**config.mk**
```make
export PLATFORM = ihp-sg13g2
export DESIGN_NAME = apb_initiator_flat
export DESIGN_NICKNAME = d
export VERILOG_FILES = /design/src/rtl/apb_initiator_if.sv /design/src/rtl/apb_initiator.sv /design/src/flat_wrapper.sv
export SDC_FILE = /design/constraint.sdc
export NUM_CORES = 1
export LEC_CHECK = 0
export CORE_MARGIN = 17
export CORE_UTILIZATION = 55
export DETAILED_ROUTE_END_ITERATION = 6
export DONT_BUFFER_PORTS = 1
export HOLD_SLACK_MARGIN = 0.05
export PLACE_DENSITY = 0.82
export SKIP_CTS_REPAIR_TIMING = 1
export SYNTH_ARGS = -nofsm -noshare
export SYNTH_HDL_FRONTEND = slang
export SYNTH_SLANG_ARGS = --single-unit
export TNS_END_PERCENT = 100
```
**constraint.sdc**
```tcl
create_clock -name clk_i -period 1.47 [get_ports clk_i]
set_clock_uncertainty 0.15 [all_clocks]
set_input_delay 0.2205 -clock clk_i [delete_from_list [all_inputs] [get_ports clk_i]]
set_output_delay 0.2205 -clock clk_i [all_outputs]
set_load 0.01 [all_outputs]
```
**src/rtl/apb_initiator_if.sv**
```systemverilog
// Request/response and APB bus signals of the APB initiator, grouped as one bundle.
// The master modport is the initiator's view; slave is the view of whoever drives it.
interface apb_initiator_if #(
    parameter int unsigned APB_ADDR_WIDTH = 32,
    parameter int unsigned APB_DATA_WIDTH = 32
);
    logic                      req_valid_i;
    logic                      req_ready_o;
    logic [APB_ADDR_WIDTH-1:0] req_addr_i;
    logic                      req_write_i;
    logic [APB_DATA_WIDTH-1:0] req_wdata_i;

    logic                      rsp_valid_o;
    logic                      rsp_ready_i;
    logic [APB_DATA_WIDTH-1:0] rsp_rdata_o;
    logic                      rsp_err_o;

    logic                      psel_o;
    logic                      penable_o;
    logic                      pwrite_o;
    logic [APB_ADDR_WIDTH-1:0] paddr_o;
    logic [APB_DATA_WIDTH-1:0] pwdata_o;
    logic [APB_DATA_WIDTH-1:0] prdata_i;
    logic                      pready_i;
    logic                      pslverr_i;

    modport master (
        input  req_valid_i, req_addr_i, req_write_i, req_wdata_i, rsp_ready_i,
        input  prdata_i, pready_i, pslverr_i,
        output req_ready_o, rsp_valid_o, rsp_rdata_o, rsp_err_o,
        output psel_o, penable_o, pwrite_o, paddr_o, pwdata_o
    );

    modport slave (
        output req_valid_i, req_addr_i, req_write_i, req_wdata_i, rsp_ready_i,
        output prdata_i, pready_i, pslverr_i,
        input  req_ready_o, rsp_valid_o, rsp_rdata_o, rsp_err_o,
        input  psel_o, penable_o, pwrite_o, paddr_o, pwdata_o
    );
endinterface

```
**src/rtl/apb_initiator.sv**
```systemverilog
// Single-outstanding APB master: turns a valid/ready request into an APB SETUP/ACCESS
// transfer and returns a registered response, with an optional ACCESS-phase timeout.
module apb_initiator #(
    parameter int unsigned APB_ADDR_WIDTH = 32,
    parameter int unsigned APB_DATA_WIDTH = 32,
    parameter int unsigned TIMEOUT_CYCLES = 256
) (
    input  logic         clk_i,
    input  logic         rst_i,
    apb_initiator_if.master bus
);
    localparam int unsigned CNT_W     = (TIMEOUT_CYCLES > 0) ? $clog2(TIMEOUT_CYCLES + 1) : 1;
    localparam int unsigned CNT_LIMIT = (TIMEOUT_CYCLES > 0) ? TIMEOUT_CYCLES - 1 : 0;
    localparam bit          TO_EN     = (TIMEOUT_CYCLES != 0);

    typedef enum logic [1:0] {IDLE, SETUP, ACCESS, RESP} state_t;

    state_t                    state_q, state_d;
    logic [CNT_W-1:0]          cnt_q, cnt_d;
    logic                      req_ready_q, req_ready_d;
    logic                      psel_q, psel_d;
    logic                      penable_q, penable_d;
    logic                      pwrite_q, pwrite_d;
    logic [APB_ADDR_WIDTH-1:0] paddr_q, paddr_d;
    logic [APB_DATA_WIDTH-1:0] pwdata_q, pwdata_d;
    logic                      rsp_valid_q, rsp_valid_d;
    logic [APB_DATA_WIDTH-1:0] rsp_rdata_q, rsp_rdata_d;
    logic                      rsp_err_q, rsp_err_d;

    // Next state plus next value of every registered output
    always_comb begin
        state_d     = state_q;
        cnt_d       = cnt_q;
        pwrite_d    = pwrite_q;
        paddr_d     = paddr_q;
        pwdata_d    = pwdata_q;
        rsp_rdata_d = rsp_rdata_q;
        rsp_err_d   = rsp_err_q;

        case (state_q)
            IDLE: begin
                if (bus.req_valid_i) begin
                    paddr_d  = bus.req_addr_i;
                    pwrite_d = bus.req_write_i;
                    pwdata_d = bus.req_wdata_i;
                    cnt_d    = '0;
                    state_d  = SETUP;
                end
            end
            SETUP: state_d = ACCESS;
            ACCESS: begin
                if (bus.pready_i) begin
                    rsp_err_d   = bus.pslverr_i;
                    rsp_rdata_d = (!pwrite_q && !bus.pslverr_i) ? bus.prdata_i : '0;
                    state_d     = RESP;
                end else if (TO_EN && (cnt_q == CNT_W'(CNT_LIMIT))) begin
                    // Hung slave: complete with an error instead of waiting forever
                    rsp_err_d   = 1'b1;
                    rsp_rdata_d = '0;
                    state_d     = RESP;
                end else if (TO_EN) begin
                    cnt_d = cnt_q + CNT_W'(1);
                end
            end
            RESP: begin
                if (bus.rsp_ready_i) state_d = IDLE;
            end
            default: state_d = IDLE;
        endcase

        // Handshake/strobe outputs follow the state being entered
        req_ready_d = (state_d == IDLE);
        psel_d      = (state_d == SETUP) || (state_d == ACCESS);
        penable_d   = (state_d == ACCESS);
        rsp_valid_d = (state_d == RESP);
    end

    always_ff @(posedge clk_i) begin
        if (rst_i) begin
            state_q     <= IDLE;
            cnt_q       <= '0;
            req_ready_q <= 1'b1;
            psel_q      <= 1'b0;
            penable_q   <= 1'b0;
            pwrite_q    <= 1'b0;
            paddr_q     <= '0;
            pwdata_q    <= '0;
            rsp_valid_q <= 1'b0;
            rsp_rdata_q <= '0;
            rsp_err_q   <= 1'b0;
        end else begin
            state_q     <= state_d;
            cnt_q       <= cnt_d;
            req_ready_q <= req_ready_d;
            psel_q      <= psel_d;
            penable_q   <= penable_d;
            pwrite_q    <= pwrite_d;
            paddr_q     <= paddr_d;
            pwdata_q    <= pwdata_d;
            rsp_valid_q <= rsp_valid_d;
            rsp_rdata_q <= rsp_rdata_d;
            rsp_err_q   <= rsp_err_d;
        end
    end

    assign bus.req_ready_o = req_ready_q;
    assign bus.psel_o      = psel_q;
    assign bus.penable_o   = penable_q;
    assign bus.pwrite_o    = pwrite_q;
    assign bus.paddr_o     = paddr_q;
    assign bus.pwdata_o    = pwdata_q;
    assign bus.rsp_valid_o = rsp_valid_q;
    assign bus.rsp_rdata_o = rsp_rdata_q;
    assign bus.rsp_err_o   = rsp_err_q;
endmodule

```
**src/flat_wrapper.sv**
```systemverilog
// flat-port wrapper written by rule: the top's interface ports become plain ports
module apb_initiator_flat 
#(
    parameter int unsigned APB_ADDR_WIDTH = 32,
    parameter int unsigned APB_DATA_WIDTH = 32,
    parameter int unsigned TIMEOUT_CYCLES = 256
)
  (clk_i, rst_i, bus_req_valid_i, bus_req_addr_i, bus_req_write_i, bus_req_wdata_i, bus_rsp_ready_i, bus_prdata_i, bus_pready_i, bus_pslverr_i, bus_req_ready_o, bus_rsp_valid_o, bus_rsp_rdata_o, bus_rsp_err_o, bus_psel_o, bus_penable_o, bus_pwrite_o, bus_paddr_o, bus_pwdata_o);
  apb_initiator_if #(.APB_ADDR_WIDTH(APB_ADDR_WIDTH), .APB_DATA_WIDTH(APB_DATA_WIDTH)) bus_i ();
  input  logic clk_i;
  input  logic rst_i;
  input wire logic [$bits(bus_i.req_valid_i)-1:0] bus_req_valid_i;
  input wire logic [$bits(bus_i.req_addr_i)-1:0] bus_req_addr_i;
  input wire logic [$bits(bus_i.req_write_i)-1:0] bus_req_write_i;
  input wire logic [$bits(bus_i.req_wdata_i)-1:0] bus_req_wdata_i;
  input wire logic [$bits(bus_i.rsp_ready_i)-1:0] bus_rsp_ready_i;
  input wire logic [$bits(bus_i.prdata_i)-1:0] bus_prdata_i;
  input wire logic [$bits(bus_i.pready_i)-1:0] bus_pready_i;
  input wire logic [$bits(bus_i.pslverr_i)-1:0] bus_pslverr_i;
  output wire logic [$bits(bus_i.req_ready_o)-1:0] bus_req_ready_o;
  output wire logic [$bits(bus_i.rsp_valid_o)-1:0] bus_rsp_valid_o;
  output wire logic [$bits(bus_i.rsp_rdata_o)-1:0] bus_rsp_rdata_o;
  output wire logic [$bits(bus_i.rsp_err_o)-1:0] bus_rsp_err_o;
  output wire logic [$bits(bus_i.psel_o)-1:0] bus_psel_o;
  output wire logic [$bits(bus_i.penable_o)-1:0] bus_penable_o;
  output wire logic [$bits(bus_i.pwrite_o)-1:0] bus_pwrite_o;
  output wire logic [$bits(bus_i.paddr_o)-1:0] bus_paddr_o;
  output wire logic [$bits(bus_i.pwdata_o)-1:0] bus_pwdata_o;
  assign bus_i.req_valid_i = bus_req_valid_i;
  assign bus_i.req_addr_i = bus_req_addr_i;
  assign bus_i.req_write_i = bus_req_write_i;
  assign bus_i.req_wdata_i = bus_req_wdata_i;
  assign bus_i.rsp_ready_i = bus_rsp_ready_i;
  assign bus_i.prdata_i = bus_prdata_i;
  assign bus_i.pready_i = bus_pready_i;
  assign bus_i.pslverr_i = bus_pslverr_i;
  assign bus_req_ready_o = bus_i.req_ready_o;
  assign bus_rsp_valid_o = bus_i.rsp_valid_o;
  assign bus_rsp_rdata_o = bus_i.rsp_rdata_o;
  assign bus_rsp_err_o = bus_i.rsp_err_o;
  assign bus_psel_o = bus_i.psel_o;
  assign bus_penable_o = bus_i.penable_o;
  assign bus_pwrite_o = bus_i.pwrite_o;
  assign bus_paddr_o = bus_i.paddr_o;
  assign bus_pwdata_o = bus_i.pwdata_o;
  apb_initiator #(.APB_ADDR_WIDTH(APB_ADDR_WIDTH), .APB_DATA_WIDTH(APB_DATA_WIDTH), .TIMEOUT_CYCLES(TIMEOUT_CYCLES)) u_core (.clk_i(clk_i), .rst_i(rst_i), .bus(bus_i));
endmodule
```
==> summary.txt, run 1 <==
Yosys
  – Post-Synthesis Cell Area: 9123 um2
  – FF+latch count, synth: 113
  – Most frequent cell after synthesis: nand2_1
  – Ys Warns: 1
  – Seq/Total Area, Yosys: 60.68%
  – Cells after Synth: 522
  – Synth area leader: dfrbpq_1
  – Synth top cells by count: nand2_1, dfrbpq_1, a21oi_1
  – Cell variety after synth: 29
  – Mean Syn Cell Area: roughly 17 um2
  – Ys flop type: dfrbpq_1
  – Synth area leaders: dfrbpq_1, nand2_1, a21oi_1
  – Yosys top cell area share: 60.68%

Finish
  – Non-filler instance count after layout: 813
  – Fraction of layout cells with a size suffix above 1: around 8.2%
  – # fillers: 574
  – Synthesis-to-finish area growth: 38.94%
  – Storage cell area: 5536 um2
  – Diode count: 0
  – Nets@finish: 903
  – Footprint of the multi-input gates: 3150 um2
  – Final Util: approximately 79%

Die
  – Std-Cell Rows: 33
  – Die width: 162.8 um
  – Initial Utilization: 57.07%
  – Die H: 162.8 um
  – IO Count: 205
  – Core Box Area: 15990 um2
  – Die area: 26500 um2
  – TAP cells: 0

Global route
  – GR peak layer: Metal2
  – Total grt overflow: 0
  – Vias in the first global route: between 4000 and 5000
  – GRT Resource Usage Total: 9.423%
  – GR Util Metal3: 14.51%
  – First-pass GRT wire length: ~28 mm
  – Metal4 Usage GRT: 0.4497%
  – Initial antenna violation count: 0
  – Metal2 GRT Util: between 20% and 30%
  – Largest net degree at the start of global routing: about 120

Route
  – Metal3 routed WL: approximately 9.1 mm
  – Via count: 4665
  – Metal4 wire len: 1.416 mm
  – Antenna viol nets, final: 0
  – Pre-Repair DR Iteration Count: 4
  – Via/cell ratio: 5.738
  – DRT iter0 DRCs: 264
  – WL Metal2: 12.95 mm
  – DRC: 0
  – DR WL/cell: ~29 um
  – WL final: 23.51 mm

STA
  – Final hold violation count: 0
  – Final TNS setup: -0.007699 ns
  – Setup-failing EPs final: 1
  – Crit path time final: 1.478 ns
  – Final setup margin: -0.007699 ns
  – Max-fanout violation count: 2
  – Worst slew margin: 86.87%
  – Fmax: 676.7 MHz
  – Tcrit/Tclk final: 100.5%
  – Worst slew pin tran: 0.3292 ns
  – Slew Limit Fails: 0

Worst hold path
  – Worst Hold Depth: 5
  – Hold WC Path Type: primary input to flop

Worst setup path
  – Crit path arrival time: 1.60 ns
  – Critical path launch point type: primary input
  – Max FO, Critical Path: 8
  – FF-to-FF path depth: 7
  – Required time worst endpoint: 1.59 ns
  – Crit. End Element: flop
  – Crit path kind: primary input to flop

Job
  – Max-cap check violation count: 0

Place
  – Number of port buffers: 0
  – Pre-CTS setup slack: 0.09901 ns
  – Final RePlAce weighted congestion: around 0.55
  – Dpl hpwl: 14.50 mm
  – Placed Instances: 638

Run status
  – Failing checks: fanout limit, setup timing
  – Status: finished with violations

Power
  – Lkg Pwr: 313.9 nW
  – Max rail drop VDD: 14.48 mV
  – Pwr per Cell Area: ~600 nW/um2

Clock network
  – CTS tree: done
  – Number of buffers created by CTS: 49
  – Clock root buffer: buf_4
  – Clock Latency Late Sink: roughly 0.41 ns
  – CTS H-tree depth: 5
  – Max Root-Sink Buffers: 3
  – Reg clk slew, reported paths: approximately 0.040 ns
  – Clock Sinks: 113
==> path summary, 6_finish.rpt <==
| check | startpoint | slack, ns | to |
|---|---|---|---|
| max | bus_pready_i | -0.008 | u_core.bus.rsp_rdata_o[28] |
| min | rst_i | 0.12 | u_core.bus.rsp_rdata_o[14] |
| max reg2reg | u_core.state_q[1] | 0.05 | u_core.bus.rsp_rdata_o[7] |
| min reg2reg | u_core.cnt_q[8] | 0.12 | u_core.cnt_q[8] |
==> layer usage <==
| layer | vias up | share of wire (%) |
|---|---|---|
| Metal5 | - | 0 |
| Metal4 | 0 | 6.0 |
| Metal3 | 212 | 39 |
| Metal2 | 2171 | 55 |
| Metal1 | 2282 | - |
==> report_power, final <==
| part | switching [mW] | internal (mW) | total [mW] |
|---|---|---|---|
| Sequential | 0.109 | 4.34 | 4.45 |
| Combinational | 0.295 | 0.283 | 0.578 |
| Clock | 1.00 | 1.64 | 2.64 |
| Total | 1.40 | 6.27 | 7.67 |
==> logic make-up (layout without fill, tap and decap cells) <==
kind of cell           Yosys count  in the layout  share of synthesized area [%]
AND/OR/NAND/NOR                239            239                          22.02
AO/OA/AOI/OAI                  117            117                          11.93
flip-flops                     113            113                          60.68
XOR/XNOR                         1              1                         0.1591
buffers and inverters           49            228                          4.733
multiplexers                     2              2                         0.3978
other                            1            113                        0.07955
==> layout by cell type, fill, tap and decap left out, drive strengths merged, types with 6 or more instances in the layout <==
cell type	Yosys	routed
nand2	165	165
nand2b	6	6
nand3b	33	33
dlygate4sd3	0	107
inv	8	23
nor2	8	8
and2	6	6
o21ai	39	39
buf	41	98
dfrbpq	113	113
a21oi	73	73
tiehi	1	113
==> per-stage QoR <==
step	total power [mW]	area, um2	hold slack [ns]
floorplan	4.737	9936	0.1021
global placement	4.806	9910	0.1187
detailed placement	4.826	9910	0.1165
CTS	7.405	10850	-0.2646
global route	7.921	12680	0.1108
finish	7.671	12680	0.1169
==> flip-flops by register name, summed over array words and instances (netlist names) <==
register and count:
u_core.bus.paddr_o 32, u_core.bus.penable_o 1, u_core.bus.psel_o 1, u_core.bus.pwdata_o 32, u_core.bus.pwrite_o 1, u_core.bus.req_ready_o 1, u_core.bus.rsp_err_o 1, u_core.bus.rsp_rdata_o 32
u_core.bus.rsp_valid_o 1, u_core.cnt_q 9, u_core.state_q 2
==> critical path, cell delays in order <==
cell           delay, ns
dlygate4sd3_1       0.41
nor2b_1             0.15
and2_1              0.21
nand2_1             0.10
dlygate4sd3_1       0.41
o21ai_1             0.10
==> layout make-up <==
cell class | count | share of cell area [%]
Sequential cell | 113 | 43.67
Multi-Input combinational cell | 359 | 24.85
Timing Repair Buffer | 156 | 17.26
Clock buffer | 49 | 6.756
Tie cell | 113 | 6.470
Clock inverter | 15 | 0.6441
Inverter | 8 | 0.3435
Power figures use the tool's default switching activity.
==> inputs of run 2 (changes only) <==
CORE_MARGIN = default   (was 17)
==> run 2 against run 1 <==
Compared with the run above: the flow finishes with violations (fanout limit); die area increased by 1.2%; register-to-register slack worse by 0.02 ns; setup slack better by 0.035 ns; design area grew 0.44%; fmax is 2.4% higher; global-route usage rose by 0.055 points; sequential share of layout area shrank 0.18 points; critical path depth increased by 1; largest power group unchanged; clock power about the same; worst hold slack lost 0.031 ns.
==> summary.txt, run 2 (synthesis gave the netlist of run 1 again) <==
Finish
  – Post-Layout Inst Area: 12730 um2
  – # fillers: between 500 and 600
  – Footprint of the multi-input gates: 3148 um2
  – Synthesis-to-finish area growth: 39.56%
  – Storage cell area: 5538 um2
  – Nets@finish: 906
  – Fraction of layout cells with a size suffix above 1: 8.333%
  – Diode count: 0
  – Commonest cells after routing, fill and taps aside: nand2_1, tiehi, dfrbpq_1
  – Most common cell after layout, fill and taps aside: nand2_1
  – Non-filler instance count after layout: between 800 and 900

Die
  – IO Count: 205
  – Die H: 163.8 um
  – Core Box Area: 15990 um2
  – Die width: 163.8 um
  – Die area: 26830 um2
  – TAP cells: 0
  – Initial Utilization: a little under three fifths
  – Std-Cell Rows: 33

Clock network
  – Clock root buffer: buf_4
  – Max Root-Sink Buffers: 3
  – CTS H-tree depth: 5
  – Number of buffers created by CTS: 49
  – Reg clk slew, reported paths: 0.03 ns
  – Clock Latency Late Sink: 0.42 ns
  – Clock Sinks: about 110
  – CTS tree: done

Global route
  – GR Util Metal3: 14.23%
  – First-pass GRT wire length: 28.20 mm
  – Total grt overflow: 0
  – Largest net degree at the start of global routing: 117
  – Initial antenna violation count: 0
  – Metal4 Usage GRT: 0%
  – Vias in the first global route: 3902
  – GR peak layer: Metal2
  – GRT Resource Usage Total: 9.478%
  – Metal2 GRT Util: 24.83%

Place
  – Dpl hpwl: ~15 mm
  – Placed Instances: 640
  – Final RePlAce weighted congestion: 0.5548
  – Area after DPL: roughly 9900 um2
  – Number of port buffers: 0

STA
  – Worst slew margin: 86.70%
  – Slew Limit Fails: 0
  – Crit path time final: 1.443 ns
  – WHS: 0.08635 ns
  – Final TNS setup: 0 ns
  – Max-fanout violation count: 2
  – Setup-failing EPs final: 0
  – Worst slew pin tran: 0.3335 ns
  – Fmax: 693.2 MHz
  – Final hold violation count: 0
  – Tcrit/Tclk final: about 100%

Route
  – DR WL/cell: about 29 um
  – Pre-Repair DR Iteration Count: 4
  – DRC: 0
  – DRT iter0 DRCs: 276
  – Via count: approximately 4700
  – Via/cell ratio: around 5.8
  – Antenna viol nets, final: 0
  – WL final: 23.50 mm

Power
  – Max rail drop VDD: slightly below 9 mV
  – Pwr per Cell Area: 601.3 nW/um2
  – Power, Total: approximately 7.7 mW
  – Lkg Pwr: ~310 nW

Worst setup path
  – Crit-path max cell delay: 0.45 ns
  – FF-to-FF Start: u_core.state_q[1]
  – FF-to-FF path depth: 8
  – Max FO, Critical Path: 8
  – CP most frequent cell: dlygate4sd3_1
  – Critical path launch point type: primary input
  – Slowest cell on the critical path: dlygate4sd3_1
  – Worst-path cell chain: dlygate4sd3_1, nor2_1, and2_1, buf_2, nand2_1, dlygate4sd3_1, o21ai_1
  – Crit path kind: primary input to flop
  – Reg2reg end: u_core.bus.rsp_rdata_o[5]
  – Crit path arrival time: 1.58 ns
  – R2R setup slack: 0.03 ns
  – Crit. End Element: flop
  – Required time worst endpoint: 1.61 ns

Run status
  – Failing checks: fanout limit
  – Status: finished with violations

Worst hold path
  – Hold EP: u_core.bus.rsp_rdata_o[29]
  – Hold WC Path Type: primary input to flop
  – Worst Hold Depth: 5
  – Hold Path Origin: bus_pready_i

Job
  – Max-cap check violation count: 0
[run 2: cell types whose count changed in the layout (fill, tap and decap cells not counted)]
| cell | previous run | this run |
|---|---|---|
| dfrbpq_1 | 113 | 112 |
| and2_2 | 1 | 0 |
| and2_1 | 5 | 6 |
| dfrbpq_2 | 0 | 1 |
| dlygate4sd3_1 | 107 | 109 |
| buf_8 | 17 | 18 |
[run 2: per-layer routing]
layer / routed length, um / part of all wire [%]
Metal5: 7 / 0.030
Metal4: 976 / 4.2
Metal3: 9251 / 39
Metal2: 13260 / 56
[run 2: report_power, final]
group          internal, mW  total (mW)  switching, mW
sequential             4.34        4.45          0.110
clock                  1.64        2.62          0.978
combinational         0.287       0.582          0.295
[run 2: how the worst max path moves through the flow]
stage	startpoint	endpoint	slack, ns	depth (start not counted)
after floorplan	u_core.cnt_q[0]	u_core.bus.rsp_rdata_o[10]	0.22	8
after global placement	u_core.cnt_q[0]	u_core.bus.rsp_rdata_o[2]	0.13	7
after detailed placement	u_core.cnt_q[0]	u_core.bus.rsp_rdata_o[4]	0.01	6
after CTS	u_core.cnt_q[0]	u_core.bus.rsp_rdata_o[4]	-0.007	6
after global routing	u_core.state_q[1]	u_core.bus.rsp_rdata_o[23]	-0.02	8
final	rst_i	u_core.bus.rsp_rdata_o[30]	0.03	7
[run 2: per-stage QoR]
step / utilization [%] / setup WS [ns]
after global routing: 79.64 / -0.02129
after CTS: 68.06 / -0.007295
final: 79.64 / 0.02748
after global placement: 62.15 / 0.1268
after detailed placement: 62.20 / 0.01241
after floorplan: - / 0.2195
[run 2: worst max-delay path: cells and delay by family]
family                 cells  cell delay, ns
buffers and inverters      3            0.99
and+or+nand+nor            3            0.30
AOI/OAI and AO/OA          1            0.08
[run 2: final cells by class]
type	instances	area share [%]
clock buffers	49	6.727
clock inverters	15	0.6413
inverters	8	0.3420
tie cells	113	6.442
multi-input cells	359	24.73
repair buffers	159	17.63
flip-flops and latches	113	43.49
